===== config.mk =====
export PLATFORM = asap7
export DESIGN_NAME = spr_bypass_sb
export DESIGN_NICKNAME = d
export VERILOG_FILES = /design/src/rtl/spr_pkg.sv /design/src/rtl/spr_fwd_lookup.sv /design/src/rtl/spr_bypass_sb.sv
export SDC_FILE = /design/constraint.sdc
export NUM_CORES = 1
export LEC_CHECK = 0
export BUFFER_PORTS_ARGS = -buffer_cell BUFx3_ASAP7_75t_R
export CORE_ASPECT_RATIO = 0.5
export CORE_UTILIZATION = 60
export CORNER = BC
export DETAILED_ROUTE_END_ITERATION = 16
export PLACE_DENSITY = 0.88
export SKIP_CTS_REPAIR_TIMING = 1
export SLEW_MARGIN = 20
export SYNTH_ARGS = -nofsm -noshare
export SYNTH_HDL_FRONTEND = slang
export SYNTH_SLANG_ARGS = --single-unit

===== constraint.sdc =====
# times in ps, capacitances in fF
create_clock -name clk -period 990 [get_ports clk]
set_input_delay 198 -clock clk [delete_from_list [all_inputs] [get_ports clk]]
set_output_delay 198 -clock clk [all_outputs]
set_load 2 [all_outputs]

===== src/rtl/spr_pkg.sv =====
// spr_pkg: shared definitions for the special-register bypass scoreboard.
//   - source-kind encodings driven on ex_kind
//   - minimum tracked depth and the elaboration-time depth check helper
package spr_pkg;

  localparam logic [1:0] KIND_NONE = 2'd0;
  localparam logic [1:0] KIND_CP0  = 2'd1;
  localparam logic [1:0] KIND_HL   = 2'd2;

  localparam int DEPTH_MIN = 1;

  function automatic bit depth_ok(input int depth);
    return depth >= DEPTH_MIN;
  endfunction

endpackage


===== src/rtl/spr_fwd_lookup.sv =====
// spr_fwd_lookup: youngest-match forwarding selector for one EX operand.
// Ports:
//   use_i, addr_i   operand read enable and register address
//   v_i/rw_i/cp0_i/rdy_i/data_i  flattened scoreboard entries, stage k at slice k
//   cp0_dout_i      live CP0 read data for the stage-0 instruction
//   hit_o, data_o   forward enable and value
//   stall_o         matched producer has no value yet
module spr_fwd_lookup
  import spr_pkg::*;
#(
  parameter int DW    = 32,
  parameter int AW    = 5,
  parameter int DEPTH = 2
) (
  input  logic                  use_i,
  input  logic [AW-1:0]         addr_i,
  input  logic [DEPTH-1:0]      v_i,
  input  logic [DEPTH-1:0]      cp0_i,
  input  logic [DEPTH-1:0]      rdy_i,
  input  logic [DEPTH*AW-1:0]   rw_i,
  input  logic [DEPTH*DW-1:0]   data_i,
  input  logic [DW-1:0]         cp0_dout_i,
  output logic                  hit_o,
  output logic [DW-1:0]         data_o,
  output logic                  stall_o
);

  logic          found;
  logic          m_rdy;
  logic          m_cp0;
  logic          m_s0;
  logic [DW-1:0] m_data;

  always_comb begin
    found  = 1'b0;
    m_rdy  = 1'b0;
    m_cp0  = 1'b0;
    m_s0   = 1'b0;
    m_data = '0;
    // Scan oldest to youngest so the youngest match is the one left standing.
    for (int k = DEPTH - 1; k >= 0; k--) begin
      if (v_i[k] && (rw_i[k*AW +: AW] == addr_i)) begin
        found  = 1'b1;
        m_rdy  = rdy_i[k];
        m_cp0  = cp0_i[k];
        m_s0   = (k == 0);
        m_data = data_i[k*DW +: DW];
      end
    end

    hit_o   = 1'b0;
    data_o  = '0;
    stall_o = 1'b0;
    if (use_i && (addr_i != '0) && found) begin
      if (m_rdy) begin
        hit_o  = 1'b1;
        data_o = m_data;
      end else if (m_cp0 && m_s0) begin
        // CP0 read happens in stage 0; its data is on the bus this cycle.
        hit_o  = 1'b1;
        data_o = cp0_dout_i;
      end else if (!m_cp0) begin
        stall_o = 1'b1;
      end
    end
  end

endmodule


===== src/rtl/spr_bypass_sb.sv =====
// spr_bypass_sb: scoreboard of in-flight GPR writes sourced from CP0 or HI/LO,
// tracked through DEPTH post-EX stages, with per-operand forwarding and an
// EX stall when the youngest matching producer has no value yet.
// Ports:
//   clk, rst          clock, synchronous active-high reset
//   hold, flush       pipeline freeze; kill stage 0 and this cycle's push
//   ex_wr/ex_rw/ex_kind/ex_hl  EX producer description
//   md_busy, md_done, md_result  mult/div status and late HI/LO result
//   cp0_dout          CP0 read data for the stage-0 instruction
//   src_addr, src_use consumer operands in EX
//   fwd_hit, fwd_data forwarding result per operand
//   stall, stall_cnt  EX stall and saturating stall-cycle counter
module spr_bypass_sb
  import spr_pkg::*;
#(
  parameter int DW    = 32,
  parameter int AW    = 5,
  parameter int DEPTH = 2,
  parameter int NSRC  = 2,
  parameter int CW    = 16
) (
  input  logic                 clk,
  input  logic                 rst,
  input  logic                 hold,
  input  logic                 flush,
  input  logic                 ex_wr,
  input  logic [AW-1:0]        ex_rw,
  input  logic [1:0]           ex_kind,
  input  logic [DW-1:0]        ex_hl,
  input  logic                 md_busy,
  input  logic                 md_done,
  input  logic [DW-1:0]        md_result,
  input  logic [DW-1:0]        cp0_dout,
  input  logic [NSRC*AW-1:0]   src_addr,
  input  logic [NSRC-1:0]      src_use,
  output logic [NSRC-1:0]      fwd_hit,
  output logic [NSRC*DW-1:0]   fwd_data,
  output logic                 stall,
  output logic [CW-1:0]        stall_cnt
);

  if (!depth_ok(DEPTH)) begin : g_depth_chk
    $error("spr_bypass_sb: DEPTH must be at least 1");
  end

  typedef struct packed {
    logic          v;
    logic [AW-1:0] rw;
    logic          cp0;
    logic          rdy;
    logic [DW-1:0] data;
  } entry_t;

  localparam logic [CW-1:0] CNT_MAX = '1;

  entry_t ent_q [DEPTH];
  entry_t ent_d [DEPTH];
  entry_t push;
  logic   push_ok;
  logic [CW-1:0] cnt_q, cnt_d;

  logic [DEPTH-1:0]    v_vec, cp0_vec, rdy_vec;
  logic [DEPTH*AW-1:0] rw_vec;
  logic [DEPTH*DW-1:0] data_vec;
  logic [NSRC-1:0]     stall_req;

  always_comb begin
    v_vec    = '0;
    cp0_vec  = '0;
    rdy_vec  = '0;
    rw_vec   = '0;
    data_vec = '0;
    for (int k = 0; k < DEPTH; k++) begin
      v_vec[k]              = ent_q[k].v;
      cp0_vec[k]            = ent_q[k].cp0;
      rdy_vec[k]            = ent_q[k].rdy;
      rw_vec[k*AW +: AW]    = ent_q[k].rw;
      data_vec[k*DW +: DW]  = ent_q[k].data;
    end
  end

  for (genvar i = 0; i < NSRC; i++) begin : g_src
    spr_fwd_lookup #(
      .DW    (DW),
      .AW    (AW),
      .DEPTH (DEPTH)
    ) u_lookup (
      .use_i      (src_use[i]),
      .addr_i     (src_addr[i*AW +: AW]),
      .v_i        (v_vec),
      .cp0_i      (cp0_vec),
      .rdy_i      (rdy_vec),
      .rw_i       (rw_vec),
      .data_i     (data_vec),
      .cp0_dout_i (cp0_dout),
      .hit_o      (fwd_hit[i]),
      .data_o     (fwd_data[i*DW +: DW]),
      .stall_o    (stall_req[i])
    );
  end

  always_comb stall = |stall_req;

  // Entry entering stage 0 this edge; a stalled EX inserts a bubble.
  always_comb begin
    push    = '0;
    push_ok = ex_wr && !stall && !flush && (ex_rw != '0) &&
              ((ex_kind == KIND_CP0) || (ex_kind == KIND_HL));
    if (push_ok) begin
      push.v  = 1'b1;
      push.rw = ex_rw;
      if (ex_kind == KIND_CP0) begin
        push.cp0 = 1'b1;
      end else if (!md_busy) begin
        push.rdy  = 1'b1;
        push.data = ex_hl;
      end else if (md_done) begin
        push.rdy  = 1'b1;
        push.data = md_result;
      end
    end
  end

  always_comb begin
    for (int k = 0; k < DEPTH; k++) ent_d[k] = ent_q[k];
    if (!hold) begin
      ent_d[0] = push;
      for (int k = 1; k < DEPTH; k++) begin
        ent_d[k] = ent_q[k-1];
        if (k == 1) begin
          if (flush) begin
            ent_d[k] = '0;
          end else if (ent_q[0].cp0 && !ent_q[0].rdy) begin
            ent_d[k].data = cp0_dout;
            ent_d[k].rdy  = 1'b1;
          end
        end
      end
    end else if (flush) begin
      ent_d[0] = '0;
    end
    // Late mult/div result lands at each entry's post-shift position.
    if (md_done) begin
      for (int k = 0; k < DEPTH; k++) begin
        if (ent_d[k].v && !ent_d[k].rdy && !ent_d[k].cp0) begin
          ent_d[k].data = md_result;
          ent_d[k].rdy  = 1'b1;
        end
      end
    end
  end

  always_comb begin
    cnt_d = cnt_q;
    if (stall && !hold && (cnt_q != CNT_MAX)) cnt_d = cnt_q + 1'b1;
  end

  always_ff @(posedge clk) begin
    if (rst) begin
      for (int k = 0; k < DEPTH; k++) ent_q[k] <= '0;
      cnt_q <= '0;
    end else begin
      for (int k = 0; k < DEPTH; k++) ent_q[k] <= ent_d[k];
      cnt_q <= cnt_d;
    end
  end

  assign stall_cnt = cnt_q;

endmodule


; After elaboration in Yosys (flattened, before gate mapping)
; Memories as Yosys holds them, arrays and structs flattened.
; Cells that the tools add are included.
[op_classes]
n_eq_ne = 7
muxes = 58
reduce_logical = 34
n_addsub = 1
n_bitwise = 2
[ops]
columns = op, n
row1 = $mux W32, 10
row2 = $mux W33, 9
row3 = $mux W40, 6
row4 = $mux W1, 32
row5 = $logic_and A1 B1 Y1, 21
row6 = $eq A5 B5 Y1, 4
row7 = $add A16 B1 Y16 const B, 1
row8 = $ne A16 B16 Y1 const B, 1
row9 = $reduce_bool A5 Y1, 3
row10 = $logic_not A1 Y1, 8
row11 = $mux W7, 1
row12 = $eq A2 B1 Y1 const B, 1
row13 = $eq A2 B2 Y1 const B, 1
row14 = $or A1 B1 Y1, 2
row15 = $reduce_or A2 Y1, 1
row16 = $logic_or A1 B1 Y1, 1
[word_totals]
out_inout_bits = 83
wordCells = 104
n_memories = 1
regBits = 16
in_bits = 122
mem_bits_rw = 80
[memory_table]
columns = name, depth, word_bits, read_ports, rd_clocked_by_memory_dff, wr, line
row1 = ent_q, 2, 40, 2, 0, 2, spr_bypass_sb.sv:56  ; entry_t ent_q [DEPTH];

; Longest topological paths before layout
[depth]
ltp_word = 22
ltp_mapped = 11
depth_no_buf = 8

; Cells and area by module
; Synthesis repeated with hierarchy kept, for this count alone.
[hier_totals]
hier_cells = 1006
area_unflattened_um2 = 119.687
[by_module_without_submodules]
columns = mod, seq_area_each_um2, n_inst, area_per_inst_um2, cells_per_inst
row1 = spr_bypass_sb, 27.994, 1, 80.467, 676
row2 = spr_fwd_lookup, 0.000, 2, 19.610, 165

; Worst setup path after synthesis
; Ideal clock, no wire load.
[synth_path]
path_kind = input -> output
startpoint = input port src_addr[4]
endpoint = output port fwd_data[10]
path_stages = 9
arrival_ps = 406.5
setup_slack_ps = 385.5
t_required_ps = 792.0
n_path_buf = 2
cell_sequence = XNOR2x2 > OR4x1 > OR2x2 > BUFx2 > NAND2x1 > OAI22x1 > BUFx3 > NAND2x1 > OA211x2
[synth_between]
elab_chain_cells = 8
word_cells_on_any_way = 20
cone_classes = 2 x eq/ne / 12 x mux / 6 x reduce/logical
[synth_lines]
columns = element, line
row1 = start: declaration, spr_bypass_sb.sv:34  ; input logic [NSRC*AW-1:0] src_addr,
row2 = $eq A5 B5 Y1, spr_fwd_lookup.sv:42  ; if (v_i[k] && (rw_i[k*AW +: AW] == addr_i)) begin
row3 = $logic_and A1 B1 Y1, spr_fwd_lookup.sv:42
row4 = $mux W1 (2 in a row), spr_fwd_lookup.sv:42
row5 = $logic_and A1 B1 Y1, spr_fwd_lookup.sv:58  ; end else if (m_cp0 && m_s0) begin
row6 = $mux W32, spr_fwd_lookup.sv:58
row7 = $mux W32, spr_fwd_lookup.sv:55  ; if (m_rdy) begin
row8 = $mux W32 *, spr_fwd_lookup.sv:54  ; if (use_i && (addr_i != '0) && found) begin
row9 = end: declaration, spr_bypass_sb.sv:37  ; output logic [NSRC*DW-1:0] fwd_data,
; Every way passes the cells marked *; elsewhere a longest branch is shown, timed or not.

; Worst setup path after layout
[layout_path]
startpoint = input port src_addr[4]
endpoint = output port fwd_data[11]
; The elaborated chain is that of the path after synthesis.

==> impl_summary.log <==
INFO  metric place_worst_setup_slack = 216.1 ps
INFO  metric fin_crit = 784.2 ps
INFO  metric core_area = 181.7 um^2
INFO  metric start_util = 0.6148
INFO  metric fin_util = 0.7028
INFO  metric async_reset_ff_frac = 0
INFO  metric max_clock_freq = 1275 MHz
INFO  metric crit_chain = BUFx3 > XNOR2x2 > OR4x1 > OR2x2 > NAND2x1 > BUFx3 > OAI22x1 > BUFx3 > NAND2x1 > OA211x2 > BUFx3
INFO  metric numCtsBuffers = 9
INFO  metric crit_path_frequent_cell = BUFx3_ASAP7_75t_R
INFO  metric actual_transition_at_the_worst_max_transition_pin = 252.9 ps
INFO  metric cts_num_sinks = 96
INFO  metric final_common_cell = BUFx3_ASAP7_75t_R
INFO  metric detailroute.via_count = 9810
INFO  metric routed_wire_length = 2823 um
INFO  metric post_synth_inst_count = 926
INFO  metric fp-row-count = 35
INFO  metric worstPathMaxFanout = 40
INFO  metric floorplan.io_pins = 205
INFO  metric grt_start_max_net_pins = 66
INFO  metric drc = 0
INFO  metric ys_ff_latch = 96
INFO  metric ys_seq_area_frac = 0.2506
INFO  metric yosysUniqueCellTypes = 35
INFO  metric cts_tree = done
INFO  metric fin_skew = 3.953 ps
INFO  metric hold_depth = 2
INFO  metric die_area = 248.0 um^2
INFO  metric detailroute.wirelength.m3 = 1355 um
INFO  metric nets = 1182
INFO  metric clockRootBuffer = BUFx4_ASAP7_75t_R
INFO  metric final-seq-area = 27.99 um^2
INFO  metric setup_viol = 0
INFO  metric initialDrtViolationCount = 367
INFO  metric cts_htree_levels = 3
INFO  metric rsz0062_at_grt = false
INFO  metric cp_slowest_stage_delay = 63 ps
INFO  metric multi_input_comb_area = 72.56 um^2
INFO  metric clock_latency_on_the_worst_skew_pair = 50 ps
INFO  metric power.ir.vdd_worst = 0.8935 mV
INFO  metric timing.critical_path.required = 792 ps
INFO  metric clock_pin_slew_on_the_worst_setup_and_hold_paths = 21 ps
INFO  metric detailedPlacementHpwl = 1916 um
INFO  metric cp.arrival = 586 ps
INFO  metric gp_congestion = 0.5761
INFO  metric start_kind = input port
INFO  metric synth.avg_cell_area = 0.1206 um^2
INFO  metric slew_headroom = 0.2096
INFO  metric number_of_global_route_vias_before_repair = 8986
INFO  metric grt_first_pass_wirelength = 4381 um
INFO  metric count_of_yosys_warnings_during_synthesis = 1
INFO  metric drt-vias-per-instance = 8.643
INFO  metric slew_viol_final = 0
INFO  metric cts_max_path_buffers = 2
INFO  metric fillers = 953
INFO  metric post_synthesis_net_count = 1048
INFO  metric overflow = 0
INFO  metric ant_nets = 0
INFO  metric detail_route.first_pass.iterations = 4
INFO  metric grt_use_total = 0.1349
INFO  metric wire_per_inst = 2.487 um
INFO  metric crit_slowest_cell = OAI22x1_ASAP7_75t_R
INFO  metric status = finished clean
INFO  metric hold_viol = 0
INFO  metric input_output_buffers = 204
INFO  metric drive_gt1_frac = 0.4920
INFO  metric pwr_density_cell = 2439 nW/um^2
INFO  metric synth_comb_area_leader = compound AO/OA/AOI/OAI gates
INFO  metric power.static_leakage = 91.42 nW
INFO  metric antenna_cells = 0
INFO  metric fp.dieW = 21.30 um
INFO  metric worstSetupEndpointType = primary output
INFO  metric final_design_area_no_fill = 127.7 um^2
INFO  metric reg2regPathDepth = 9
INFO  metric hold_ws = 50.76 ps
INFO  metric synth_ff_type = DFFHQNx1_ASAP7_75t_R
INFO  metric m4_wl_post_dr = 375 um
INFO  metric layout_common_cells = BUFx3_ASAP7_75t_R (211), NAND2x1_ASAP7_75t_R (108), OA211x2_ASAP7_75t_R (106)
INFO  metric timing.hold.worst.class = reg -> reg
INFO  metric syn-cell-area = 111.7 um^2
INFO  metric maxCapViolations = 0
INFO  metric final_min_period_over_clock_period = 0.7922
INFO  metric post-route-worst-setup-slack = 205.8 ps
INFO  metric layout_area_overhead = 14.31%
INFO  metric yosys.area_share.simple = 0.1719
INFO  metric die-height = 11.65 um
INFO  metric setup_total_negative_slack = 0 ps
INFO  metric route.layer.m2.wl = 944 um
INFO  metric placed_cell_area = 125.4 um^2
INFO  metric synthXorXnorAreaFrac = 0.02585
INFO  metric path_type_of_the_worst_setup_path = in -> out
INFO  metric synth-compound-area-share = 0.4518
INFO  metric yosys.area_share.adder = 0
-- state kept, by name, summed over array words and instances, names as in the netlist --
register and flops:
stall_cnt 16, ent_q 80
-- cell families (layout without fill, tap and decap cells) --
family | after synthesis | in the layout
buffers and inverters | 186 | 325
and+or+nand+nor | 213 | 213
DFF | 96 | 96
AOI/OAI and AO/OA | 413 | 413
xor gates and xnor gates | 18 | 18
-- path summary, 6_finish.rpt --
path                              startpoint                         end  slack (ps)
hold / removal    stall_cnt[15]$_SDFFE_PP0P_  stall_cnt[15]$_SDFFE_PP0P_          51
setup / recovery                 src_addr[4]                fwd_data[11]         206
setup reg to reg   ent_q[0][37]$_SDFFE_PP0P_      ent_q[0][1]$_SDFF_PP0_         593
hold reg to reg   stall_cnt[15]$_SDFFE_PP0P_  stall_cnt[15]$_SDFFE_PP0P_          51
-- cell type report --
class,count,area share
well taps,70,0.01599
clock buffers,14,0.01701
clock inverters,2,0.001142
multi-input cells,644,0.5683
flip-flops and latches,96,0.2193
inverters,98,0.03369
repair buffers,211,0.1446
-- through the flow --
stage | total power [mW] | instances
CTS | 0.3101 | 1135
global placement | 0.2046 | 1119
detailed placement | 0.2051 | 1119
floorplan | 0.1833 | 926
finish | 0.3114 | 1135
global route | 0.3170 | 1135
-- power breakdown --
group / switching (mW) / total [mW] / internal, mW
clock network: 0.0525 / 0.111 / 0.0590
registers: 0.00160 / 0.149 / 0.147
logic: 0.0253 / 0.0514 / 0.0260
-- synthesized netlist by cell type, types with 5 or more instances --
master	instances	share of area
BUFx3_ASAP7_75t_R	11	0.0086
XNOR2x2_ASAP7_75t_R	11	0.016
OA21x2_ASAP7_75t_R	46	0.042
OAI21x1_ASAP7_75t_R	37	0.039
BUFx2_ASAP7_75t_R	73	0.048
DFFHQNx1_ASAP7_75t_R	96	0.25
OA211x2_ASAP7_75t_R	106	0.11
OR5x1_ASAP7_75t_R	6	0.0063
XOR2x2_ASAP7_75t_R	7	0.010
AO221x1_ASAP7_75t_R	32	0.042
AO32x1_ASAP7_75t_R	8	0.0084
AO21x1_ASAP7_75t_R	42	0.033
INVx1_ASAP7_75t_R	98	0.038
AND3x1_ASAP7_75t_R	5	0.0039
AND2x2_ASAP7_75t_R	17	0.013
NAND2x1_ASAP7_75t_R	108	0.085
NOR2x1_ASAP7_75t_R	48	0.038
OR3x1_ASAP7_75t_R	12	0.0094
OA22x2_ASAP7_75t_R	98	0.13
AOI21x1_ASAP7_75t_R	35	0.037
-- routing by layer --
metal	share of wire	track usage	vias to the layer above
M6	0	0	0
M3	0.48	0.2753	859
M7	0	0	-
M4	0.13	0.04374	192
M2	0.33	0.2963	5131
M1	-	-	3628
M5	0.052	0.04158	0
-- worst max-delay path, delay by kind of cell --
family | cells | cell delay [ps]
AOI/OAI and AO/OA | 2 | 85
and+or+nand+nor | 4 | 131
xor gates and xnor gates | 1 | 25
buffers and inverters | 4 | 123
No activity file was read; power rests on OpenSTA's default activity.
